This design was run with a modified .lib file in place of the original IHP SG13G2 PDK's. Gate delays, capacitances and power were changed (see the excerpt below), so these are not the results of the original IHP SG13G2. The PDK's .lef, .gds and wire RC files are unchanged.

`config.mk`:
```
export PLATFORM = ihp-sg13g2
export DESIGN_NAME = vec_issue_control_flat
export DESIGN_NICKNAME = d
export VERILOG_FILES = /design/src/rtl/vec_issue_control_if.sv /design/src/rtl/vec_issue_control.sv /design/src/flat_wrapper.sv
export SDC_FILE = /design/constraint.sdc
export NUM_CORES = 1
export LEC_CHECK = 0
export BUFFER_PORTS_ARGS = -buffer_cell sg13g2_buf_1
export CAP_MARGIN = 10
export CELL_PAD_IN_SITES_DETAIL_PLACEMENT = 0
export CELL_PAD_IN_SITES_GLOBAL_PLACEMENT = 1
export CORE_MARGIN = 20
export CORE_UTILIZATION = 43
export CTS_CLUSTER_DIAMETER = 40
export CTS_CLUSTER_SIZE = 8
export DETAILED_ROUTE_END_ITERATION = 8
export LIB_FILES = /design/modified/sg13g2_stdcell_typ_1p20V_25C.lib
export PLACE_DENSITY_LB_ADDON = 0.1
export SLEW_MARGIN = 20
export SYNTH_ARGS = -nofsm -noshare
export SYNTH_HDL_FRONTEND = slang
export SYNTH_SLANG_ARGS = --single-unit
```
`constraint.sdc`:
```
create_clock -name clk_i -period 1.47 [get_ports clk_i]
set_clock_uncertainty 0.1 [all_clocks]
set_input_delay 0.0735 -clock clk_i [delete_from_list [all_inputs] [get_ports clk_i]]
set_output_delay 0.0735 -clock clk_i [all_outputs]
set_load 0.005 [all_outputs]
```
`src/rtl/vec_issue_control_if.sv`:
```
// Issue-control handshake bundle: instruction offer, memory ack and registered control outputs.
// slave = issue controller side, master = instruction source / datapath side.
interface vec_issue_control_if #(
  parameter int IDXW = 3
);
  logic            instr_valid_i;
  logic            instr_ready_o;
  logic [6:0]      opcode_i;
  logic            mem_ack_i;
  logic [1:0]      ALUOp_o;
  logic            ALUSrc_o;
  logic            RegWrite_o;
  logic            MemRead_o;
  logic            MemWrite_o;
  logic            MemtoReg_o;
  logic            immSelect_o;
  logic            vec_o;
  logic [IDXW-1:0] elem_idx_o;
  logic            ctrl_valid_o;
  logic            done_o;
  logic            timeout_o;

  modport master (
    output instr_valid_i, opcode_i, mem_ack_i,
    input  instr_ready_o, ALUOp_o, ALUSrc_o, RegWrite_o, MemRead_o, MemWrite_o,
           MemtoReg_o, immSelect_o, vec_o, elem_idx_o, ctrl_valid_o, done_o, timeout_o
  );

  modport slave (
    input  instr_valid_i, opcode_i, mem_ack_i,
    output instr_ready_o, ALUOp_o, ALUSrc_o, RegWrite_o, MemRead_o, MemWrite_o,
           MemtoReg_o, immSelect_o, vec_o, elem_idx_o, ctrl_valid_o, done_o, timeout_o
  );
endinterface

```
`src/rtl/vec_issue_control.sv`:
```
// Vector-aware issue control: decodes an opcode into registered datapath controls; CTRL_ILLEGAL_TRAP_EN adds illegal_o.
// Latency: 1 cycle accept-to-ctrl_valid_o; ALU 1 beat, VEC NUM_ELEMS/LANES beats, MEM until ack or MEM_TIMEOUT.
// Backpressure: instr_ready_o high only in IDLE or a retiring (done_o) cycle; offers at other times are ignored.
module vec_issue_control #(
  parameter int NUM_ELEMS   = 8,
  parameter int LANES       = 2,
  parameter int MEM_TIMEOUT = 15
) (
  input  logic clk_i,
  input  logic rst_ni,
`ifdef CTRL_ILLEGAL_TRAP_EN
  output logic illegal_o,
`endif
  vec_issue_control_if.slave bus
);
  localparam int IDXW  = (NUM_ELEMS > 1) ? $clog2(NUM_ELEMS) : 1;
  localparam int BEATS = NUM_ELEMS / LANES;

  typedef enum logic [1:0] {IDLE, ALU, MEM, VEC} state_t;

  typedef struct packed {
    logic [1:0] alu_op;
    logic       alu_src;
    logic       reg_write;
    logic       mem_read;
    logic       mem_write;
    logic       mem_to_reg;
    logic       imm_sel;
  } ctrl_t;

  state_t          state_q, state_d, dec_state;
  ctrl_t           ctrl_q, ctrl_d, dec_ctrl;
  logic [IDXW-1:0] idx_q, idx_d;
  logic [7:0]      cnt_q, cnt_d;
  logic            vec_q, vec_d;
  logic            valid_q, valid_d;
  logic            done_q, done_d;
  logic            tmo_q, tmo_d;
  logic            rdy_q, rdy_d;
  logic            accept;
  logic            tmo_hit;
`ifdef CTRL_ILLEGAL_TRAP_EN
  logic            dec_ill;
  logic            ill_q;
`endif

  assign accept  = bus.instr_valid_i & rdy_q;
  // cnt_q holds MEM cycles already shown; timeout becomes visible on cycle MEM_TIMEOUT
  assign tmo_hit = (int'(cnt_q) + 2 == MEM_TIMEOUT);

  always_comb begin
    dec_ctrl  = '0;
    dec_state = ALU;
`ifdef CTRL_ILLEGAL_TRAP_EN
    dec_ill   = 1'b0;
`endif
    case (bus.opcode_i)
      7'b0010011: dec_ctrl = ctrl_t'(8'b11_1_1_0_0_0_0);
      7'b0110011: dec_ctrl = ctrl_t'(8'b10_0_1_0_0_0_0);
      7'b1100011: dec_ctrl = ctrl_t'(8'b01_1_0_0_0_0_0);
      7'b0000011: begin dec_ctrl = ctrl_t'(8'b00_1_1_1_0_1_0); dec_state = MEM; end
      7'b0100011: begin dec_ctrl = ctrl_t'(8'b00_1_0_0_1_0_1); dec_state = MEM; end
      7'b1010111: begin dec_ctrl = ctrl_t'(8'b00_0_1_0_0_0_0); dec_state = VEC; end
      default: begin
`ifdef CTRL_ILLEGAL_TRAP_EN
        dec_ill  = 1'b1;
`else
        dec_ctrl = ctrl_t'(8'b11_1_0_0_0_0_0);
`endif
      end
    endcase
  end

  always_comb begin
    state_d = state_q;
    ctrl_d  = ctrl_q;
    idx_d   = idx_q;
    cnt_d   = cnt_q;
    vec_d   = vec_q;
    valid_d = valid_q;
    done_d  = 1'b0;
    tmo_d   = 1'b0;
    rdy_d   = 1'b0;
    if (accept) begin
      state_d = dec_state;
      ctrl_d  = dec_ctrl;
      idx_d   = '0;
      cnt_d   = '0;
      vec_d   = (dec_state == VEC);
      valid_d = 1'b1;
      case (dec_state)
        ALU:     done_d = 1'b1;
        VEC:     done_d = (BEATS == 1);
        MEM: begin
          done_d = (MEM_TIMEOUT == 1);
          tmo_d  = (MEM_TIMEOUT == 1);
        end
        default: done_d = 1'b0;
      endcase
      rdy_d = done_d;
    end else if (state_q == IDLE || done_q) begin
      state_d = IDLE;
      ctrl_d  = '0;
      idx_d   = '0;
      cnt_d   = '0;
      vec_d   = 1'b0;
      valid_d = 1'b0;
      rdy_d   = 1'b1;
    end else if (state_q == MEM) begin
      // an ack sampled on the same edge as the timeout retires normally
      cnt_d  = cnt_q + 8'd1;
      done_d = bus.mem_ack_i | tmo_hit;
      tmo_d  = tmo_hit & ~bus.mem_ack_i;
      rdy_d  = done_d;
    end else if (state_q == VEC) begin
      idx_d  = idx_q + IDXW'(LANES);
      done_d = (int'(idx_q) + 2 * LANES >= NUM_ELEMS);
      rdy_d  = done_d;
    end
  end

  always_ff @(posedge clk_i or negedge rst_ni) begin
    if (!rst_ni) begin
      state_q <= IDLE;
      ctrl_q  <= '0;
      idx_q   <= '0;
      cnt_q   <= '0;
      vec_q   <= 1'b0;
      valid_q <= 1'b0;
      done_q  <= 1'b0;
      tmo_q   <= 1'b0;
      rdy_q   <= 1'b0;
    end else begin
      state_q <= state_d;
      ctrl_q  <= ctrl_d;
      idx_q   <= idx_d;
      cnt_q   <= cnt_d;
      vec_q   <= vec_d;
      valid_q <= valid_d;
      done_q  <= done_d;
      tmo_q   <= tmo_d;
      rdy_q   <= rdy_d;
    end
  end

`ifdef CTRL_ILLEGAL_TRAP_EN
  // illegal opcodes always retire in a single ALU cycle, so the flag lasts one cycle
  always_ff @(posedge clk_i or negedge rst_ni) begin
    if (!rst_ni) ill_q <= 1'b0;
    else         ill_q <= accept & dec_ill;
  end
  assign illegal_o = ill_q;
`endif

  assign bus.instr_ready_o = rdy_q;
  assign bus.ALUOp_o       = ctrl_q.alu_op;
  assign bus.ALUSrc_o      = ctrl_q.alu_src;
  assign bus.RegWrite_o    = ctrl_q.reg_write;
  assign bus.MemRead_o     = ctrl_q.mem_read;
  assign bus.MemWrite_o    = ctrl_q.mem_write;
  assign bus.MemtoReg_o    = ctrl_q.mem_to_reg;
  assign bus.immSelect_o   = ctrl_q.imm_sel;
  assign bus.vec_o         = vec_q;
  assign bus.elem_idx_o    = idx_q;
  assign bus.ctrl_valid_o  = valid_q;
  assign bus.done_o        = done_q;
  assign bus.timeout_o     = tmo_q;
endmodule

```
`src/flat_wrapper.sv`:
```
// flat-port wrapper written by rule: the top's interface ports become plain ports
module vec_issue_control_flat 
#(
  parameter int NUM_ELEMS   = 8,
  parameter int LANES       = 2,
  parameter int MEM_TIMEOUT = 15
)
  (clk_i, rst_ni, bus_instr_valid_i, bus_opcode_i, bus_mem_ack_i, bus_instr_ready_o, bus_ALUOp_o, bus_ALUSrc_o, bus_RegWrite_o, bus_MemRead_o, bus_MemWrite_o, bus_MemtoReg_o, bus_immSelect_o, bus_vec_o, bus_elem_idx_o, bus_ctrl_valid_o, bus_done_o, bus_timeout_o);
  vec_issue_control_if #(.IDXW((3))) bus_i ();
  input  logic clk_i;
  input  logic rst_ni;
  input wire logic [$bits(bus_i.instr_valid_i)-1:0] bus_instr_valid_i;
  input wire logic [$bits(bus_i.opcode_i)-1:0] bus_opcode_i;
  input wire logic [$bits(bus_i.mem_ack_i)-1:0] bus_mem_ack_i;
  output wire logic [$bits(bus_i.instr_ready_o)-1:0] bus_instr_ready_o;
  output wire logic [$bits(bus_i.ALUOp_o)-1:0] bus_ALUOp_o;
  output wire logic [$bits(bus_i.ALUSrc_o)-1:0] bus_ALUSrc_o;
  output wire logic [$bits(bus_i.RegWrite_o)-1:0] bus_RegWrite_o;
  output wire logic [$bits(bus_i.MemRead_o)-1:0] bus_MemRead_o;
  output wire logic [$bits(bus_i.MemWrite_o)-1:0] bus_MemWrite_o;
  output wire logic [$bits(bus_i.MemtoReg_o)-1:0] bus_MemtoReg_o;
  output wire logic [$bits(bus_i.immSelect_o)-1:0] bus_immSelect_o;
  output wire logic [$bits(bus_i.vec_o)-1:0] bus_vec_o;
  output wire logic [$bits(bus_i.elem_idx_o)-1:0] bus_elem_idx_o;
  output wire logic [$bits(bus_i.ctrl_valid_o)-1:0] bus_ctrl_valid_o;
  output wire logic [$bits(bus_i.done_o)-1:0] bus_done_o;
  output wire logic [$bits(bus_i.timeout_o)-1:0] bus_timeout_o;
  assign bus_i.instr_valid_i = bus_instr_valid_i;
  assign bus_i.opcode_i = bus_opcode_i;
  assign bus_i.mem_ack_i = bus_mem_ack_i;
  assign bus_instr_ready_o = bus_i.instr_ready_o;
  assign bus_ALUOp_o = bus_i.ALUOp_o;
  assign bus_ALUSrc_o = bus_i.ALUSrc_o;
  assign bus_RegWrite_o = bus_i.RegWrite_o;
  assign bus_MemRead_o = bus_i.MemRead_o;
  assign bus_MemWrite_o = bus_i.MemWrite_o;
  assign bus_MemtoReg_o = bus_i.MemtoReg_o;
  assign bus_immSelect_o = bus_i.immSelect_o;
  assign bus_vec_o = bus_i.vec_o;
  assign bus_elem_idx_o = bus_i.elem_idx_o;
  assign bus_ctrl_valid_o = bus_i.ctrl_valid_o;
  assign bus_done_o = bus_i.done_o;
  assign bus_timeout_o = bus_i.timeout_o;
  vec_issue_control #(.NUM_ELEMS(NUM_ELEMS), .LANES(LANES), .MEM_TIMEOUT(MEM_TIMEOUT)) u_core (.clk_i(clk_i), .rst_ni(rst_ni), .bus(bus_i));
endmodule
```
`ihp-sg13g2_excerpts/config.mk`:
```
# Excerpt of ihp-sg13g2/config.mk
# The design's config.mk overrides what is set with ?=.
export DONT_USE_CELLS += \
sg13g2_lgcp_1 \
sg13g2_sighold \
sg13g2_slgcp_1 \
sg13g2_dfrbp_2
export MIN_ROUTING_LAYER    ?= Metal2
export MAX_ROUTING_LAYER    ?= Metal5
```
`ihp-sg13g2_excerpts/tech.lef`:
```
# Excerpt of ihp-sg13g2/lef/sg13g2_tech.lef
LAYER Metal1
  TYPE ROUTING ;
  DIRECTION HORIZONTAL ;
  PITCH 0.42 ;
  WIDTH 0.16 ;
END Metal1
LAYER Metal2
  TYPE ROUTING ;
  DIRECTION VERTICAL ;
  PITCH 0.48 ;
  WIDTH 0.20 ;
END Metal2
LAYER Metal3
  TYPE ROUTING ;
  DIRECTION HORIZONTAL ;
  PITCH 0.42 ;
  WIDTH 0.20 ;
END Metal3
LAYER Metal4
  TYPE ROUTING ;
  DIRECTION VERTICAL ;
  PITCH 0.48 ;
  WIDTH 0.20 ;
END Metal4
LAYER Metal5
  TYPE ROUTING ;
  DIRECTION HORIZONTAL ;
  PITCH 0.42 ;
  WIDTH 0.20 ;
END Metal5
# Excerpt of ihp-sg13g2/lef/sg13g2_stdcell.lef
SITE CoreSite
  CLASS CORE ;
  SIZE 0.48 BY 3.78 ;
END CoreSite
```
`ihp-sg13g2_excerpts/setRC.tcl`:
```
# Excerpt of ihp-sg13g2/setRC.tcl
# kohm/um and pF/um, for estimates until the routed wires are extracted.
set_layer_rc -layer Metal2 -resistance 2.53519E-03 -capacitance 1.69121E-04
set_layer_rc -layer Metal3 -resistance 1.54329E-03 -capacitance 1.82832E-04
set_layer_rc -layer Metal4 -resistance 6.31424E-04 -capacitance 1.66454E-04
set_layer_rc -layer Metal5 -resistance 6.84051E-04 -capacitance 8.57431E-05
set_wire_rc -signal -resistance 2.07259E-03 -capacitance 1.73072E-04
set_wire_rc -clock -resistance 2.48603E-03 -capacitance 1.44812E-04
```
`ihp-sg13g2_excerpts/modified/cells.lib`:
```
/* modified .lib (not the original values) */
/* An excerpt, not the whole library; the values are the modified ones that the flow read. Cells:
   for some kinds of gate, the type with the most instances after synthesis of run 1. Some cells of
   the worst setup path after layout of run 1 are included. Delay tables are given for some arcs of
   that path, cut to the rows and columns near its slews and loads. Of an arc's conditions, only
   those that set its delay on the path are kept. The other tables are samples, cut to their first
   index points. Other cells, attributes and tables are omitted. */
/* /design/modified/sg13g2_stdcell_typ_1p20V_25C.lib (modified) */
library (sg13g2_stdcell_typ_1p20V_25C) {
  delay_model : table_lookup;
  capacitive_load_unit (1,pf);
  leakage_power_unit : "1pW";
  time_unit : "1ns";
  voltage_unit : "1V";
  nom_voltage : 1.2;
  power_lut_template (POWER_7x7ds1) {
    variable_1 : input_transition_time;
    variable_2 : total_output_net_capacitance;
  }
  lu_table_template (TIMING_DELAY_7x7ds1) {
    variable_1 : input_net_transition;
    variable_2 : total_output_net_capacitance;
  }
  power_lut_template (passive_POWER_7x1ds1) {
    variable_1 : input_transition_time;
  }
  cell (sg13g2_a21oi_1) {
    area : 9.072;
    cell_leakage_power : 190.032;
    pin (Y) {
      direction : "output";
      function : "!((A1*A2)+B1)";
      max_capacitance : 0.3;
      timing () {
        related_pin : "A2";
        timing_sense : negative_unate;
        timing_type : combinational;
        cell_rise (TIMING_DELAY_7x7ds1) {
          index_1 ("0.0966, 0.174");
          index_2 ("0.001, 0.0234, 0.039");
          values ( \
            "0.107231, 0.283332, 0.400061", \
            "0.129175, 0.319244, 0.437097" \
          );
        }
      }
    }
    pin (A1) {
      direction : "input";
      capacitance : 0.00340573;
      rise_capacitance : 0.00337409;
      fall_capacitance : 0.00343737;
    }
    pin (A2) {
      direction : "input";
      capacitance : 0.00344592;
      rise_capacitance : 0.00349828;
      fall_capacitance : 0.00339357;
    }
    pin (B1) {
      direction : "input";
      capacitance : 0.00325247;
      rise_capacitance : 0.00333214;
      fall_capacitance : 0.0031728;
    }
  }
  cell (sg13g2_a22oi_1) {
    area : 10.8486;
    pin (Y) {
      direction : "output";
      function : "!((A1*A2)+(B1*B2))";
      max_capacitance : 0.3;
      timing () {
        related_pin : "A1";
        timing_sense : negative_unate;
        timing_type : combinational;
        when : "(A2 * B1)";
        cell_fall (TIMING_DELAY_7x7ds1) {
          index_1 ("0.0966, 0.174, 0.3294");
          index_2 ("0.001, 0.0234");
          values ( \
            "0.0981512, 0.234405", \
            "0.124442, 0.282664", \
            "0.161462, 0.359674" \
          );
        }
      }
    }
    pin (A1) {
      direction : "input";
      capacitance : 0.00350708;
      rise_capacitance : 0.00348104;
      fall_capacitance : 0.00353311;
    }
    pin (A2) {
      direction : "input";
      capacitance : 0.00349813;
      rise_capacitance : 0.00355618;
      fall_capacitance : 0.00344009;
    }
    pin (B1) {
      direction : "input";
      capacitance : 0.00343279;
      rise_capacitance : 0.00358781;
      fall_capacitance : 0.00327779;
    }
    pin (B2) {
      direction : "input";
      capacitance : 0.00340739;
      rise_capacitance : 0.00347903;
      fall_capacitance : 0.00333576;
    }
  }
  cell (sg13g2_and2_1) {
    area : 9.072;
    cell_leakage_power : 144.491;
    pin (X) {
      direction : "output";
      function : "(A*B)";
      max_capacitance : 0.3;
      timing () {
        related_pin : "A";
        timing_sense : positive_unate;
        timing_type : combinational;
        cell_rise (TIMING_DELAY_7x7ds1) {
          index_1 ("0.0186, 0.0966, 0.174");
          index_2 ("0.001, 0.0234");
          values ( \
            "0.0596677, 0.121574", \
            "0.0886385, 0.151421", \
            "0.10765, 0.171176" \
          );
        }
      }
    }
    pin (A) {
      direction : "input";
      capacitance : 0.00233916;
      rise_capacitance : 0.00234082;
      fall_capacitance : 0.00233748;
    }
    pin (B) {
      direction : "input";
      capacitance : 0.00233323;
      rise_capacitance : 0.00238234;
      fall_capacitance : 0.00228412;
    }
  }
  cell (sg13g2_buf_1) {
    area : 7.2576;
    cell_leakage_power : 180.92;
    pin (X) {
      direction : "output";
      function : "A";
      max_capacitance : 0.3;
      timing () {
        related_pin : "A";
        timing_sense : positive_unate;
        timing_type : combinational;
        cell_rise (TIMING_DELAY_7x7ds1) {
          index_1 ("0.0186, 0.0966, 0.174");
          index_2 ("0.001, 0.0234, 0.039");
          values ( \
            "0.0347906, 0.0807205, 0.111224", \
            "0.058082, 0.10446, 0.135012", \
            "0.0726516, 0.119545, 0.15004" \
          );
        }
      }
    }
    pin (A) {
      direction : "input";
      capacitance : 0.00230866;
      rise_capacitance : 0.00233858;
      fall_capacitance : 0.00227873;
    }
  }
  cell (sg13g2_dfrbpq_1) {
    area : 48.9888;
    cell_leakage_power : 418.623;
    pin (Q) {
      direction : "output";
      function : "IQ";
      max_capacitance : 0.3;
      timing () {
        related_pin : "CLK";
        timing_sense : non_unate;
        timing_type : rising_edge;
        cell_rise (TIMING_DELAY_7x7ds1) {
          index_1 ("0.0186, 0.0966");
          index_2 ("0.001, 0.0234, 0.039");
          values ( \
            "0.151623, 0.214909, 0.256926", \
            "0.188067, 0.251911, 0.29404" \
          );
        }
      }
    }
    pin (CLK) {
      direction : "input";
      capacitance : 0.00285277;
      rise_capacitance : 0.00305843;
      fall_capacitance : 0.00261283;
      internal_power () {
        rise_power (passive_POWER_7x1ds1) {
          index_1 ("0.0186, 0.0966, 0.174");
          values ( \
            "0.0174539, 0.0168436, 0.0168853" \
          );
        }
      }
    }
    pin (D) {
      direction : "input";
      capacitance : 0.00146221;
      rise_capacitance : 0.00145182;
      fall_capacitance : 0.00147261;
    }
    pin (RESET_B) {
      direction : "input";
      capacitance : 0.00523926;
      rise_capacitance : 0.00524949;
      fall_capacitance : 0.00523073;
    }
    ff (IQ,IQN) {
      clear : "RESET_B'";
      clocked_on : "CLK";
      next_state : "D";
    }
  }
  cell (sg13g2_inv_1) {
    area : 5.4432;
    cell_leakage_power : 57.3329;
    pin (Y) {
      direction : "output";
      function : "!(A)";
      max_capacitance : 0.3;
      timing () {
        related_pin : "A";
        timing_sense : negative_unate;
        timing_type : combinational;
        cell_rise (TIMING_DELAY_7x7ds1) {
          index_1 ("0.0186, 0.0966");
          index_2 ("0.001, 0.0234, 0.039");
          values ( \
            "0.0232381, 0.0959335, 0.144795", \
            "0.0450117, 0.143938, 0.194746" \
          );
        }
      }
    }
    pin (A) {
      direction : "input";
      capacitance : 0.00326889;
      rise_capacitance : 0.00332789;
      fall_capacitance : 0.00320991;
    }
  }
  cell (sg13g2_mux2_1) {
    area : 18.144;
    cell_leakage_power : 391.679;
    pin (X) {
      direction : "output";
      function : "(!S*A0)+(S*A1)";
      max_capacitance : 0.3;
      timing () {
        related_pin : "A0";
        timing_sense : positive_unate;
        timing_type : combinational;
        cell_rise (TIMING_DELAY_7x7ds1) {
          index_1 ("0.0186, 0.0966, 0.174");
          index_2 ("0.001, 0.0234");
          values ( \
            "0.0824283, 0.156109", \
            "0.119481, 0.193509", \
            "0.144695, 0.219655" \
          );
        }
      }
    }
    pin (A0) {
      direction : "input";
      capacitance : 0.00233566;
      rise_capacitance : 0.00237133;
      fall_capacitance : 0.00229999;
    }
    pin (A1) {
      direction : "input";
      capacitance : 0.00242307;
      rise_capacitance : 0.0024586;
      fall_capacitance : 0.00238755;
    }
    pin (S) {
      direction : "input";
      capacitance : 0.00424226;
      rise_capacitance : 0.00428114;
      fall_capacitance : 0.00420339;
    }
  }
  cell (sg13g2_nand2_1) {
    area : 7.2576;
    cell_leakage_power : 138.93;
    pin (Y) {
      direction : "output";
      function : "!(A*B)";
      max_capacitance : 0.3;
      internal_power () {
        related_pin : "B";
        rise_power (POWER_7x7ds1) {
          index_1 ("0.0186, 0.0966");
          index_2 ("0.001, 0.0234");
          values ( \
            "0.00268541, 0.00288852", \
            "0.0024754, 0.00270112" \
          );
        }
      }
    }
    pin (A) {
      direction : "input";
      capacitance : 0.00317452;
      rise_capacitance : 0.0032204;
      fall_capacitance : 0.00312864;
    }
    pin (B) {
      direction : "input";
      capacitance : 0.00327593;
      rise_capacitance : 0.00340563;
      fall_capacitance : 0.00314622;
    }
  }
  cell (sg13g2_nand3b_1) {
    area : 12.7008;
    pin (Y) {
      direction : "output";
      function : "!(!A_N*B*C)";
      max_capacitance : 0.3;
      timing () {
        related_pin : "C";
        timing_sense : negative_unate;
        timing_type : combinational;
        cell_fall (TIMING_DELAY_7x7ds1) {
          index_1 ("0.0966, 0.174");
          index_2 ("0.0234, 0.039, 0.0648");
          values ( \
            "0.224681, 0.317459, 0.470286", \
            "0.250498, 0.344483, 0.497687" \
          );
        }
      }
    }
    pin (A_N) {
      direction : "input";
      capacitance : 0.00244482;
      rise_capacitance : 0.00247777;
      fall_capacitance : 0.00241185;
    }
    pin (B) {
      direction : "input";
      capacitance : 0.0032704;
      rise_capacitance : 0.00338667;
      fall_capacitance : 0.00315412;
    }
    pin (C) {
      direction : "input";
      capacitance : 0.00328882;
      rise_capacitance : 0.00342227;
      fall_capacitance : 0.00315538;
    }
  }
  cell (sg13g2_nor2_1) {
    area : 7.2576;
    cell_leakage_power : 114.434;
    pin (Y) {
      direction : "output";
      function : "!(A+B)";
      max_capacitance : 0.3;
      internal_power () {
        related_pin : "B";
        rise_power (POWER_7x7ds1) {
          index_1 ("0.0186, 0.0966");
          index_2 ("0.001, 0.0234");
          values ( \
            "0.00319907, 0.00379743", \
            "0.00307961, 0.00343467" \
          );
        }
      }
    }
    pin (A) {
      direction : "input";
      capacitance : 0.00261498;
      rise_capacitance : 0.00259047;
      fall_capacitance : 0.00263949;
    }
    pin (B) {
      direction : "input";
      capacitance : 0.00251039;
      rise_capacitance : 0.00257378;
      fall_capacitance : 0.00244699;
    }
  }
  cell (sg13g2_nor4_2) {
    area : 21.7728;
    pin (Y) {
      direction : "output";
      function : "!(A+B+C+D)";
      max_capacitance : 0.6;
      timing () {
        related_pin : "C";
        timing_sense : negative_unate;
        timing_type : combinational;
        cell_rise (TIMING_DELAY_7x7ds1) {
          index_1 ("0.174, 0.3294");
          index_2 ("0.001, 0.0468");
          values ( \
            "0.158607, 0.50447", \
            "0.186227, 0.564019" \
          );
        }
      }
    }
    pin (A) {
      direction : "input";
      capacitance : 0.00495264;
      rise_capacitance : 0.00489542;
      fall_capacitance : 0.00500984;
    }
    pin (B) {
      direction : "input";
      capacitance : 0.00491676;
      rise_capacitance : 0.00490184;
      fall_capacitance : 0.00493167;
    }
    pin (C) {
      direction : "input";
      capacitance : 0.00487797;
      rise_capacitance : 0.00490213;
      fall_capacitance : 0.00485381;
    }
    pin (D) {
      direction : "input";
      capacitance : 0.00475921;
      rise_capacitance : 0.00491806;
      fall_capacitance : 0.00460036;
    }
  }
  cell (sg13g2_o21ai_1) {
    area : 9.072;
    cell_leakage_power : 212.755;
    pin (Y) {
      direction : "output";
      function : "!((A1+A2)*B1)";
      max_capacitance : 0.3;
      timing () {
        related_pin : "A1";
        timing_sense : negative_unate;
        timing_type : combinational;
        cell_rise (TIMING_DELAY_7x7ds1) {
          index_1 ("0.0186, 0.0966");
          index_2 ("0.001, 0.0234, 0.039");
          values ( \
            "0.0487943, 0.163248, 0.241618", \
            "0.0696043, 0.186903, 0.265481" \
          );
        }
      }
    }
    pin (A1) {
      direction : "input";
      capacitance : 0.00330412;
      rise_capacitance : 0.0033949;
      fall_capacitance : 0.00321334;
    }
    pin (A2) {
      direction : "input";
      capacitance : 0.00327379;
      rise_capacitance : 0.00345699;
      fall_capacitance : 0.00309059;
    }
    pin (B1) {
      direction : "input";
      capacitance : 0.00314544;
      rise_capacitance : 0.00323363;
      fall_capacitance : 0.00305725;
    }
  }
  cell (sg13g2_or2_1) {
    area : 9.072;
    cell_leakage_power : 99.9586;
    pin (X) {
      direction : "output";
      function : "(A+B)";
      max_capacitance : 0.3;
      timing () {
        related_pin : "A";
        timing_sense : positive_unate;
        timing_type : combinational;
        cell_rise (TIMING_DELAY_7x7ds1) {
          index_1 ("0.0186, 0.0966, 0.174");
          index_2 ("0.001, 0.0234");
          values ( \
            "0.0411477, 0.0893089", \
            "0.0682772, 0.11682", \
            "0.0857728, 0.134951" \
          );
        }
      }
    }
    pin (A) {
      direction : "input";
      capacitance : 0.00249344;
      rise_capacitance : 0.00248389;
      fall_capacitance : 0.00250297;
    }
    pin (B) {
      direction : "input";
      capacitance : 0.00232009;
      rise_capacitance : 0.00237245;
      fall_capacitance : 0.00226772;
    }
  }
  cell (sg13g2_tielo) {
    area : 7.2576;
    cell_leakage_power : 90.2429;
    pin (L_LO) {
      direction : "output";
      function : "0";
    }
  }
  cell (sg13g2_xnor2_1) {
    area : 14.5152;
    cell_leakage_power : 202.558;
    pin (Y) {
      direction : "output";
      function : "!(A^B)";
      max_capacitance : 0.3;
      timing () {
        related_pin : "A";
        timing_sense : non_unate;
        timing_type : combinational;
        cell_rise (TIMING_DELAY_7x7ds1) {
          index_1 ("0.0186, 0.0966");
          index_2 ("0.001, 0.0234, 0.039");
          values ( \
            "0.042429, 0.145404, 0.215551", \
            "0.0639115, 0.170495, 0.240926" \
          );
        }
      }
    }
    pin (A) {
      direction : "input";
      capacitance : 0.00579044;
      rise_capacitance : 0.00582463;
      fall_capacitance : 0.00575626;
    }
    pin (B) {
      direction : "input";
      capacitance : 0.00524096;
      rise_capacitance : 0.0052629;
      fall_capacitance : 0.00521902;
    }
  }
}
```
The following results are with the modified .lib, not the original.
Use of the excerpt's cells after synthesis of run 1
cells by type
  library cell                   count  area (µm²)
  dfrbpq_1                       23     1126.7
  nand2_1                        15     108.9
  nor2_1                         13     94.3
  a21oi_1                        10     90.7
  o21ai_1                        10     90.7
  buf_1                          6      43.5
  a22oi_1                        5      54.2
  inv_1                          5      27.2
  xnor2_1                        4      58.1
  mux2_1                         3      54.4
  and2_1                         3      27.2
  nand3b_1                       2      25.4
  or2_1                          2      18.1
  nor4_2                         1      21.8
  tielo                          1      7.3
  types not in the excerpt (12)  30     317.5
  total                          133    2166.2

Cell delays on the worst setup path of the routed design of run 1
With extracted wires. A load is pins plus wire; the timer also models wire resistance, so a delay can differ from the table's value at that load.

launch
  kind = register to register
  clock arrival at the launching flip-flop = 0.1276 ns

arc by arc
  library cell  timing arc  transitions  input wire delay (ns)  input slew (ns)  output load (pF)  arc delay (ns)  output arrival (ns)
  dfrbpq_1      CLK->Q      rise->rise   0.0000                 0.0300           0.0234            0.2201          0.3478
  nand3b_1      C->Y        rise->fall   0.0002                 0.0979           0.0274            0.2488          0.5967
  nor4_2        C->Y        fall->rise   0.0003                 0.2416           0.0084            0.2284          0.8254
  a22oi_1       A1->Y       rise->fall   0.0001                 0.1827           0.0106            0.1955          1.0210
  a21oi_1       A2->Y       fall->rise   0.0001                 0.1397           0.0028            0.1347          1.1558

at the end point
  data arrival time = 1.1558 ns
  required time = 1.3720 ns
  setup slack = 0.2162 ns

The following results are with the modified .lib, not the original.
==> results, run 1 <==
- The netlist uses 27 different library cells.
- The detailed router finished its first iteration with 44 violations.
- The number of buffers inserted by hold repair at cts is 1.
- Setup violations remaining at the end of the flow were counted as 0.
- The total vias in the final route is 993.
- Synthesis produced ~130 cells.
- dfrbpq_1 takes more of the synthesized area than any other cell.
- The peak supply drop is between 4000 and 5000 uV.
- The cell area after placement is 2360 um^2.
- The finished cells cover around 2500 um^2.
- The max-fanout violation count is 0.
- Setup repair after global routing left no endpoint under its margin.
- The wire length reported by the detailed router is around 4 mm.
- In the synthesized netlist the dominant register cell turns out to be dfrbpq_1.
- After clock tree synthesis, the setup repair step added 0 buffers.
- The path depth of the worst reg2reg path is 4.
- The total overflow left after global routing is 0.
- The number of antenna cells inserted is 0.
- The area of combinational cells with multiple inputs is ~960 um^2.
- For this design the ratio of total power to cell area is about 640 nW/um^2.
- The path with the worst hold slack has its endpoint at u_core.bus.MemtoReg_o.
- Based on the critical path, the design can be clocked at up to approximately 800 MHz.
- The initial utilization of the core area, before any placement, comes to 45.1%.
- The critical path in this run is classified as flip-flop to flip-flop.
- Sequential elements use between 50% and 60% of the synthesized area.
- At the pin with the least slew margin, the transition time is around 0.3 ns.
- The filler cell count in the final layout is 298.
- The total count of hold-check failures in the final report came to 0.
- The initialized floorplan defines 18 standard-cell rows.
- The first-pass detailed-route iteration total is 4.
- Ranked by total cell area, the synthesized netlist is headed by dfrbpq_1, nand2_1, nor2_1.
- Hold timing on the final database bottoms out at a slack of approximately 0.011 ns.
- Dividing the detail-routed wire length by the instance count gives roughly 24 um.
- The maximum fanout count along the critical path is 6.
- The time the final worst path needs with I/O delays and setup is approximately 1.3 ns.
- The portion of synthesized cell area occupied by the leading cell type is ~52%.
- The worst hold path was traced through 2 stages.
- The die height is roughly 110 um.
- The floorplan step defined a die boundary enclosing around 12000 um^2.
- From synthesis to final layout, the design area changed by 13.4%.
- Headroom to the max-slew limit came out at between 80% and 90%.
- Synthesis produced a netlist with a net count of between 100 and 150.
- The wire length on Metal4 is approximately 57 um.
- The area of all sequential standard cells is approximately 1100 um^2.
- 27 I/O pins were placed.
- The run finished with clean final reports.
- The routed length on Metal2 is approximately 2.1 mm.
- The type of origin of the critical path is a flip-flop.
- The required arrival time at the worst endpoint is approximately 1.4 ns.
- The top cell types in the final layout, fill and taps aside, are buf_1, dfrbpq_1, nand2_1.
- The via count of the first global-routing pass is around 1100.
- The largest single stage delay on the critical path is between 0.2 and 0.3 ns.
- At the end of the flow, the number of nets in the layout was 179.
- Max-cap violations in this run came to 0.
- In this run the worst hold path is classified as input pin to flip-flop.
- At the later pin of the worst-skew pair, clock insertion delay measures about 0.13 ns.
- After layout, the design draws a total of 0.00158 W.
- From left edge to right edge, the die measures around 110 um.
- The critical-path cell with the highest stage delay is nand3b_1.
- Using the TritonRoute via totals, the vias-per-cell ratio works out to about 5.9.
- The number of nets still failing antenna checks after routing is 0.
- The setup slack after placement is approximately 0.26 ns.
- Entering global routing, the biggest net connects 9 pins.
- The area of the core is just under 5000 um^2.
- Setup total negative slack on the finished layout was measured at 0 ns.
- In this run the number of H-tree levels came out at 2.
- The mean instance size in the synthesized netlist is 16.3 um^2.
- The number of pins with negative max-slew slack in the final report came to 0.
- CTS saw 23 sinks.
- In the finished design, the share of the clock period the worst path needs comes to a little under nine tenths.
- The number of antenna violations at the first check in global routing came to 0.
- After clock tree synthesis, the repair step resized 0 gates.
- After detailed routing, the number of remaining DRC violations is 0.
- In this run the critical register-to-register path is captured at u_core.bus.instr_ready_o.
- The first global-routing pass estimated 6.60 mm of wire.
- The startpoint of the lowest-slack register-to-register path is u_core.cnt_q[0].
- The clock tree from TritonCTS is built.
- The count of inserted tapcells is 0.
- The register-to-register path setup slack is between 0.2 and 0.25 ns.
- Data arrives at the worst endpoint at ~1.2 ns.
- Walking the worst path, the cells encountered are nand3b_1 -> nor4_2 -> a22oi_1 -> a21oi_1.
- The number of storage elements in the synthesis netlist is 23.
- Global routing used around 5% of the available tracks across all layers.
- The most frequent standard cell in the layout excluding fill and tap cells is buf_1.
- In this run the most critical hold path is launched from bus_opcode_i[5].
- The half-perimeter wire length after detailed placement is 3.14 mm.
- For this run, the number of Yosys warnings is 1.
- The global placer's final weighted congestion is between 0.5 and 0.6.
- The total of buffers placed on input and output ports is 25.
- The worst setup slack after layout is between 0.2 and 0.25 ns.
- In the detailed route, the total length drawn on Metal3 is about 1.8 mm.
- The buffer cell driving the clock tree root is buf_4.
- STA classifies the critical path endpoint as a flip-flop.
- The clock input transition at the sequential cells of the worst setup and hold paths is roughly 0.03 ns.
- Buffers inserted during clock tree synthesis total 5.
- For this design the static power due to leakage is 231 nW.
- The netlist area before placement is roughly 2200 um^2.
- The longest clock path from root to sink contains 2 buffers.
- The fraction of final layout cells sized beyond drive strength 1 is 4.19%.
==> critical path: cells and delay by family, from the launching register on <==
kind,cells,cell delay [ns]
compound gates,2,0.33
flops,1,0.22
simple gates,2,0.48
==> logic make-up (layout without fill, tap and decap cells) <==
family / Yosys count / in the layout / synth area share (%)
flip-flops: 23 / 23 / 52.0
XOR/XNOR: 6 / 6 / 4.02
AND/OR/NAND/NOR: 61 / 61 / 25.2
other: 1 / 1 / 0.335
buffers and inverters: 11 / 45 / 3.27
AO/OA/AOI/OAI: 28 / 28 / 12.6
multiplexers: 3 / 3 / 2.51
==> area by class of cell <==
cell class	instances	area share, %
Clock inverter	1	0.222
Inverter	5	1.11
Clock buffer	5	2.95
Tie cell	1	0.295
Timing Repair Buffer	34	10.4
Multi-Input combinational cell	98	39.1
Sequential cell	23	45.9
==> state kept, by name, indices dropped and copies added, names as in the netlist <==
signal                    count
u_core.bus.MemtoReg_o         1
u_core.bus.vec_o              1
u_core.bus.instr_ready_o      1
u_core.bus.immSelect_o        1
u_core.cnt_q                  8
u_core.state_q                2
u_core.bus.elem_idx_o         2
u_core.bus.timeout_o          1
u_core.bus.ALUOp_o            2
u_core.bus.done_o             1
u_core.bus.ALUSrc_o           1
u_core.bus.RegWrite_o         1
u_core.bus.ctrl_valid_o       1
==> worst max path at each step <==
stage	start	cells past startpoint	slack [ns]	endpoint
global route	u_core.cnt_q[0]	4	0.15	u_core.bus.instr_ready_o
CTS	u_core.cnt_q[0]	4	0.24	u_core.bus.instr_ready_o
detailed placement	u_core.cnt_q[0]	4	0.26	u_core.bus.instr_ready_o
global placement	u_core.cnt_q[0]	4	0.31	u_core.bus.instr_ready_o
floorplan	u_core.cnt_q[0]	4	0.40	u_core.bus.instr_ready_o
finish	u_core.cnt_q[0]	4	0.22	u_core.bus.instr_ready_o
==> cell usage after synthesis (3+ instances only) <==
cell type	count
nand2_1	15
o21ai_1	10
inv_1	5
buf_1	6
nor3_1	5
dfrbpq_1	23
mux2_1	3
nand2b_1	7
a21o_1	3
nor2_1	13
nand3_1	3
a22oi_1	5
a21oi_1	10
xnor2_1	4
and2_1	3
==> report_power, final <==
part	total [W]	internal (W)	switching, W
Sequential	0.00127	0.00127	0
Combinational	0.0000356	0.0000155	0.0000201
Clock	0.000272	0.000138	0.000133
Total	0.00158	0.00142	0.000153
==> metrics by stage <==
step	cells	util, %
2_1_floorplan	133	-
3_3_place_gp	160	49.2
3_5_place_dp	160	49.2
4_1_cts	167	51.2
5_1_grt	167	51.2
6_report	167	51.2
==> routing by layer <==
layer,part of all wire (%),vias to the layer above,GRT usage [%]
Metal3,46,8,7.59
Metal4,1.4,0,0
Metal1,-,539,-
Metal5,0,-,0
Metal2,53,446,12.9
No activity file was read; power rests on OpenSTA's default activity.
==> run 2: changes to the inputs <==
--- a/config.mk
+++ b/config.mk
@@ -9,7 +9,6 @@
 export CAP_MARGIN = 10
 export CELL_PAD_IN_SITES_DETAIL_PLACEMENT = 0
 export CELL_PAD_IN_SITES_GLOBAL_PLACEMENT = 1
-export CORE_MARGIN = 20
 export CORE_UTILIZATION = 43
 export CTS_CLUSTER_DIAMETER = 40
 export CTS_CLUSTER_SIZE = 8
The following results are with the modified .lib, not the original.
==> run 2 against run 1 <==
Final cell count is 0.60% higher. Flip-flop and latch count stayed put. Clock power hardly changed. Largest cell class unchanged.
==> results, run 2 (synthesis gave the netlist of run 1 again) <==
- The filler cell count in the final layout is 283 (was 298).
- The path class of the lowest-slack min-delay path is input pin to flip-flop (unchanged).
- The global placer's final weighted congestion is 0.510 (was 0.508).
- The max-fanout violation count is 0 (unchanged).
- The count of non-filler cells in the finished layout came to 168 (was 167).
- The amount of wire on Metal3 after detailed routing is 1.77 mm (was 1.83 mm).
- The fraction of final layout cells sized beyond drive strength 1 came to 4.17% (was 4.19%).
- The slew of the pin with the lowest slew margin is 0.238 ns (was 0.309 ns).
- The number of nets still failing antenna checks after routing came to 0 (unchanged).
- The largest register by flop count was u_core.cnt_q (unchanged).
- The largest net degree at the start of global routing is 9 (unchanged).
- The data arrival time of the critical path is 1.15 ns (was 1.16 ns).
- The sequential power share came to 80.3% (was 80.5%).
- Run status: finished, final reports clean (unchanged).
- The total routing usage reported by global routing is 5.36% (was 4.96%).
- The post-detailed-route via-to-cell ratio came to 5.88 (was 5.95).
- The clock input transition at the sequential cells of the worst setup and hold paths is 0.03 ns (about the same).
- The kind of cell with the highest combined delay on the critical path is simple AND/OR/NAND/NOR gates (unchanged).
- The half-perimeter wire length after detailed placement is 3.08 mm (was 3.14 mm).
- The critical path endpoint category is a flip-flop (unchanged).
- The number of antenna cells inserted came to 0 (unchanged).
- The per-cell routed wire length is 23.0 um (was 23.9 um).
- The site row count is 18 (unchanged).
- The startpoint of the most critical setup path is u_core.state_q[1] (was u_core.cnt_q[0]).
- The number of buffer and inverter instances along the worst setup path is 0 (unchanged).
- The wire length of the first global-routing pass came to 6.44 mm (was 6.60 mm).
- The via count of the first global-routing pass is 1079 (was 1053).
- The number of setup buffers added after CTS came to 0 (unchanged).
- The startpoint of the tightest hold check path is bus_instr_valid_i (was bus_opcode_i[5]).
- The total of buffers placed on input and output ports is 25 (unchanged).
- The time the final worst path needs with I/O delays and setup was 1.24 ns (was 1.25 ns).
- The clock share of power is 17.3% (about the same).
- The startpoint of the lowest-slack register-to-register path is u_core.state_q[1] (was u_core.cnt_q[0]).
- The number of top-level pins is 27 (unchanged).
- The number of H-tree branching levels is 2 (unchanged).
- The power density of the placed cells is 639 nW/um^2 (was 642 nW/um^2).
- The flip-flop count of the largest register after layout was 8 (unchanged).
- The starting DRC count in detailed routing is 54 (was 44).
- The internal power contribution was 0.00142 W (about the same).
- The wire length on Metal4 is 57 um (unchanged).
- The maximum single-stage delay on the critical path came to 0.23 ns (was 0.25 ns).
- The initial core utilization is 45.1% (unchanged).
- Top library cells by usage in the layout, fill and taps aside: buf_1, dfrbpq_1, nand2_1 (unchanged).
- The final period utilization is 84.4% (was 85.3%).
- The critical-path cell with the highest stage delay was dfrbpq_1 (was nand3b_1).
- The wire length reported by the detailed router is 3.86 mm (was 3.99 mm).
- The maximum fanout count along the critical path is 7 (was 6).
- The final number of setup-violating endpoints is 0 (unchanged).
- The switching share of power is 9.84% (was 9.74%).
- The number of sinks on the clock net is 23 (unchanged).
- The type of origin of the critical path is a flip-flop (unchanged).
- The worst setup path category is flip-flop to flip-flop (unchanged).
- The clock tree from TritonCTS is built (unchanged).
- Setup repair after global routing missed its margin: no (unchanged).
- The static leakage is 234 nW (was 231 nW).
- The signed area change from the synthesized netlist to the final layout is 14.2% (was 13.4%).
- The maximum count of clock buffers along a single path is 2 (unchanged).
- The floorplan die area is 11200 um^2 (was 12300 um^2).
- The die width is 106 um (was 111 um).
- The net switching power is 0.000155 W (was 0.000153 W).
- The count of inserted tapcells came to 0 (unchanged).
- The first-pass detailed-route iteration total was 4 (unchanged).
- The combinational group share of total power is 2.4% (was 2.3%).
- The area of the core is 4800 um^2 (unchanged).
- The required arrival time at the worst endpoint is 1.37 ns (about the same).
- The total vias in the final route is 987 (was 993).
- The remaining max-slew budget at the tightest pin is 90.5% (was 87.7%).
- The post-layout total power is 0.00158 W (about the same).
- The total DRC errors in the routed layout was 0 (unchanged).
- The total congestion overflow after global routing came to 0 (unchanged).
- The total count of hold-check failures in the final report came to 0 (unchanged).
- The most frequent standard cell in the layout excluding fill and tap cells is buf_1 (unchanged).
- The final net count came to 180 (was 179).
- The routed length on Metal2 is 2.02 mm (was 2.11 mm).
- The buffer cell driving the clock tree root is buf_4 (unchanged).
- The number of antenna violations at the first check in global routing was 0 (unchanged).
- The die height is 106 um (was 111 um).
- The highest achievable clock rate is 806 MHz (was 798 MHz).
- The worst setup slack after layout is 0.229 ns (was 0.216 ns).
- The total instance count after detailed placement is 160 (unchanged).
- The summed negative setup slack over all endpoints is 0 ns (unchanged).
- The number of CTS-inserted buffers came to 5 (unchanged).
- Critical path cell sequence: nand3b_1 -> nor4_2 -> a22oi_1 -> a21oi_1 (unchanged).
- The peak supply drop came to 3330 uV (was 4410 uV).
- The number of maximum-capacitance constraint violations came to 0 (unchanged).
- The number of pins with negative max-slew slack in the final report is 0 (unchanged).
- The setup slack after placement came to 0.219 ns (was 0.262 ns).
- The clock latency on the worst-skew pair is 0.13 ns (about the same).
==> run 2: changes by cell type in the layout (fill, tap and decap cells not counted) <==
cell / delta
dlygate4sd3_1: +1
==> run 2: worst register-to-register path: stages, from the launching register on <==
cell	delay, ns
dfrbpq_1	0.23
nand3b_1	0.23
nor4_2	0.23
a22oi_1	0.19
a21oi_1	0.13
==> run 2: power groups by stage <==
stage                      logic, W  registers, W  clock network, W
after floorplan           0.0000136       0.00128                 0
after global placement    0.0000332       0.00128                 0
after detailed placement  0.0000339       0.00128                 0
after CTS                 0.0000374       0.00127          0.000281
after global routing      0.0000413       0.00127          0.000305
final                     0.0000372       0.00127          0.000274
==> run 2: repair_timing <==
action,4_1_cts,5_1_grt
gates resized for setup,0,0
hold endpoints to repair,2,0
hold buffers,2,0
==> run 2: layer usage <==
layer | share of wire [%] | GRT usage (%)
Metal2 | 52 | 13.3
Metal3 | 46 | 8.61
Metal4 | 1.5 | 0.132
Metal5 | 0 | 0
==> run 2: per-stage QoR <==
step	hold slack, ns	instance area, um^2	utilization, %
after floorplan	0.0363	2170	-
after global placement	0.120	2360	49.2
after detailed placement	0.115	2360	49.2
after CTS	0.0479	2470	51.5
after global routing	0.0585	2470	51.5
final	0.0507	2470	51.5
==> run 2: path summary, 6_finish.rpt <==
| check | end | slack (ns) | cells after the start |
|---|---|---|---|
| max | u_core.bus.instr_ready_o | 0.23 | 4 |
| min | u_core.bus.ALUOp_o[1] | 0.05 | 3 |
| max reg2reg | u_core.bus.instr_ready_o | 0.23 | 4 |
| min reg2reg | u_core.bus.vec_o | 0.17 | 2 |
| max in group asynchronous | u_core.bus.timeout_o | 0.85 | 3 |
| min in group asynchronous | u_core.bus.elem_idx_o[1] | 0.09 | 1 |
==> run 2: final cells by class <==
class,count,area (um^2),area share (%)
Clock buffer,5,72.6,2.93
Multi-Input combinational cell,98,962,38.9
Clock inverter,1,5.44,0.220
Tie cell,1,7.26,0.293
Timing Repair Buffer,35,272,11.0
Inverter,5,27.2,1.10
Sequential cell,23,1130,45.6
==> run 3: changes to the inputs <==
==> constraint.sdc (replaced) <==
create_clock -name clk_i -period 1.15 [get_ports clk_i]
set_clock_uncertainty 0.1 [all_clocks]
set_input_delay 0.0575 -clock clk_i [delete_from_list [all_inputs] [get_ports clk_i]]
set_output_delay 0.0575 -clock clk_i [all_outputs]
set_load 0.005 [all_outputs]
The following results are with the modified .lib, not the original.
==> run 3 against run 2 <==
Utilization rose by 1.8 points. Wire length rose by 3.5%. Global-route usage rose by 0.22 points. Maximum frequency rose by 15%. Final cell count rose by 7.1%. First-iteration DRC count fell by 7.4%. Power rose by 28%. Design area rose by 3.5%. Clock power rose by 28%. Setup slack got worse by 0.16 ns. Clock-buffer cell count did not move.
==> results, run 3 (synthesis gave the netlist of run 1 again) <==
- The first-pass detailed-route iteration total came to 4 (unchanged).
- The buffer cell driving the clock tree root is buf_4 (unchanged).
- Setup repair after global routing missed its margin: no (unchanged).
- The number of sinks on the clock net is 23 (unchanged).
- The die width is 106 um (unchanged).
- The number of nets still failing antenna checks after routing is 0 (unchanged).
- Critical path cell sequence: nand4_1 -> mux2_1 -> a22oi_1 -> a21oi_1 (was nand3b_1 -> nor4_2 -> a22oi_1 -> a21oi_1).
- The power density of the placed cells was 789 nW/um^2 (was 639 nW/um^2).
- The number of H-tree branching levels is 2 (unchanged).
- The maximum count of clock buffers along a single path is 2 (unchanged).
- The fraction of final layout cells sized beyond drive strength 1 is 3.89% (was 4.17%).
- The critical-path cell with the highest stage delay is dfrbpq_1 (unchanged).
- The total count of hold-check failures in the final report was 0 (unchanged).
- The number of antenna cells inserted is 0 (unchanged).
- The time the final worst path needs with I/O delays and setup is 1.08 ns (was 1.24 ns).
- The sequential power share came to 80.3% (about the same).
- The count of inserted tapcells is 0 (unchanged).
- The hold slack is 0.0328 ns (was 0.0507 ns).
- The clock tree from TritonCTS is built (unchanged).
- The maximum fanout count along the critical path is 6 (was 7).
- The total routing usage reported by global routing is 5.58% (was 5.36%).
- The number of maximum-capacitance constraint violations is 0 (unchanged).
- The routing usage on Metal2 was 13.1% (was 13.3%).
- The site row count is 18 (unchanged).
- The flip-flop count of the largest register after layout is 8 (unchanged).
- The net switching power is 0.000199 W (was 0.000155 W).
- The signed area change from the synthesized netlist to the final layout is 18.2% (was 14.2%).
- The global placer's final weighted congestion is 0.492 (was 0.510).
- The total congestion overflow after global routing is 0 (unchanged).
- The static leakage is 228 nW (was 234 nW).
- The startpoint of the most critical setup path was u_core.cnt_q[3] (was u_core.state_q[1]).
- The total of buffers placed on input and output ports is 25 (unchanged).
- The clock input transition at the sequential cells of the worst setup and hold paths is 0.03 ns (about the same).
- The largest net degree at the start of global routing is 9 (unchanged).
- The slew of the pin with the lowest slew margin was 0.207 ns (was 0.238 ns).
- The clock share of power is 17.3% (about the same).
- The kind of cell with the highest combined delay on the critical path is compound AO/OA/AOI/OAI gates (was simple AND/OR/NAND/NOR gates).
- Run status: finished, final reports clean (unchanged).
- The busiest layer in global routing is Metal2 (unchanged).
- The final number of setup-violating endpoints is 0 (unchanged).
- The Metal4 usage is 0% (was 0.132%).
- The maximum single-stage delay on the critical path is 0.22 ns (was 0.23 ns).
- The per-cell routed wire length came to 22.2 um (was 23.0 um).
- The via count of the first global-routing pass is 1138 (was 1079).
- The highest achievable clock rate is 923 MHz (was 806 MHz).
- The worst setup path category was flip-flop to flip-flop (unchanged).
- Top library cells by usage in the layout, fill and taps aside: buf_1, dfrbpq_1, nand2_1 (unchanged).
- The Metal3 layer usage reported by global route is 9.59% (was 8.61%).
- The final period utilization was 94.3% (was 84.4%).
- The floorplan die area is 11200 um^2 (unchanged).
- The type of origin of the critical path is a flip-flop (unchanged).
- The wire length of the first global-routing pass was 6.83 mm (was 6.44 mm).
- The clock latency on the worst-skew pair is 0.13 ns (about the same).
- The max-fanout violation count is 0 (unchanged).
- The area of the core is 4800 um^2 (unchanged).
- The number of pins with negative max-slew slack in the final report is 0 (unchanged).
- The combinational group share of total power came to 2.4% (about the same).
- The remaining max-slew budget at the tightest pin is 91.7% (was 90.5%).
- The final net count was 192 (was 180).
- The required arrival time at the worst endpoint came to 1.05 ns (was 1.37 ns).
- The total vias in the final route is 1027 (was 987).
- The number of CTS-inserted buffers came to 5 (unchanged).
- The initial core utilization came to 45.1% (unchanged).
- The post-detailed-route via-to-cell ratio is 5.71 (was 5.88).
- The path class of the lowest-slack min-delay path is input pin to flip-flop (unchanged).
- The largest register by flop count was u_core.cnt_q (unchanged).
- The total DRC errors in the routed layout is 0 (unchanged).
- The die height was 106 um (unchanged).
- The startpoint of the lowest-slack register-to-register path was u_core.cnt_q[3] (was u_core.state_q[1]).
- The critical path endpoint category is a flip-flop (unchanged).
- The most frequent standard cell in the layout excluding fill and tap cells is buf_1 (unchanged).
- The internal power contribution was 0.00182 W (was 0.00142 W).
- The peak supply drop is 4570 uV (was 3330 uV).
- The starting DRC count in detailed routing is 50 (was 54).
- The number of top-level pins is 27 (unchanged).
- The data arrival time of the critical path is 0.98 ns (was 1.15 ns).
- The startpoint of the tightest hold check path is bus_instr_valid_i (unchanged).
- The half-perimeter wire length after detailed placement is 3.25 mm (was 3.08 mm).
- The number of buffer and inverter instances along the worst setup path is 0 (unchanged).
- The number of antenna violations at the first check in global routing is 0 (unchanged).
- The summed negative setup slack over all endpoints is 0 ns (unchanged).
- The wire length reported by the detailed router is 3.99 mm (was 3.86 mm).
- The switching share of power is 9.87% (was 9.84%).
==> run 3: cell types whose count changed in the layout (fill, tap and decap cells not counted), sizes merged <==
cell	change
buf	+12
==> run 3: repair_timing <==
action	in CTS	in global routing
endpoints found under the hold margin	2	0
gates resized for setup	0	0
hold buffers	2	0
endpoints found under the setup margin	0	1
setup buffers	0	1
==> run 3: per-layer routing <==
metal   vias up  wire length (um)
Metal1      568                 -
Metal2      459              2110
Metal3        0              1880
Metal4        0                 0
Metal5        -                 0
==> run 3: power groups by stage <==
stage	clock [W]	sequential [W]	combinational, W
3_3_place_gp	0	0.00164	0.0000431
2_1_floorplan	0	0.00164	0.0000173
4_1_cts	0.000361	0.00162	0.0000487
5_1_grt	0.000391	0.00162	0.0000540
6_report	0.000350	0.00162	0.0000491
3_5_place_dp	0	0.00164	0.0000441
==> run 3: worst paths after layout <==
kind	to	slack [ns]	cells after the start
max	u_core.bus.instr_ready_o	0.07	4
max in group asynchronous	u_core.bus.ctrl_valid_o	0.65	2
max reg2reg	u_core.bus.instr_ready_o	0.07	4
min	u_core.bus.ALUOp_o[1]	0.03	3
min reg2reg	u_core.bus.MemtoReg_o	0.17	2
min in group asynchronous	u_core.cnt_q[4]	0.09	1
==> run 3: area by class of cell <==
type	count	area (um^2)
clock buffer	5	72.6
clock inverter	1	5.44
fill	278	2240
inverter	5	27.2
multi-input combinational	98	962
sequential	23	1130
tie	1	7.26
timing repair buffer	47	359
==> run 3: stage by stage <==
step | power (W) | instances | cell area (um^2) | utilization (%) | setup slack (ns)
after floorplan | 0.00165 | 133 | 2170 | - | 0.0762
final | 0.00202 | 180 | 2560 | 53.3 | 0.0661
after detailed placement | 0.00168 | 171 | 2440 | 50.9 | 0.0570
after global routing | 0.00206 | 180 | 2560 | 53.3 | 0.00183
after CTS | 0.00203 | 179 | 2550 | 53.2 | 0.0584
after global placement | 0.00168 | 171 | 2440 | 50.9 | 0.110
==> run 3: worst register-to-register path, stage by stage (launching register included) <==
cell      delay, ns
dfrbpq_1       0.22
nand4_1        0.16
mux2_1         0.18
a22oi_1        0.17
a21oi_1        0.12
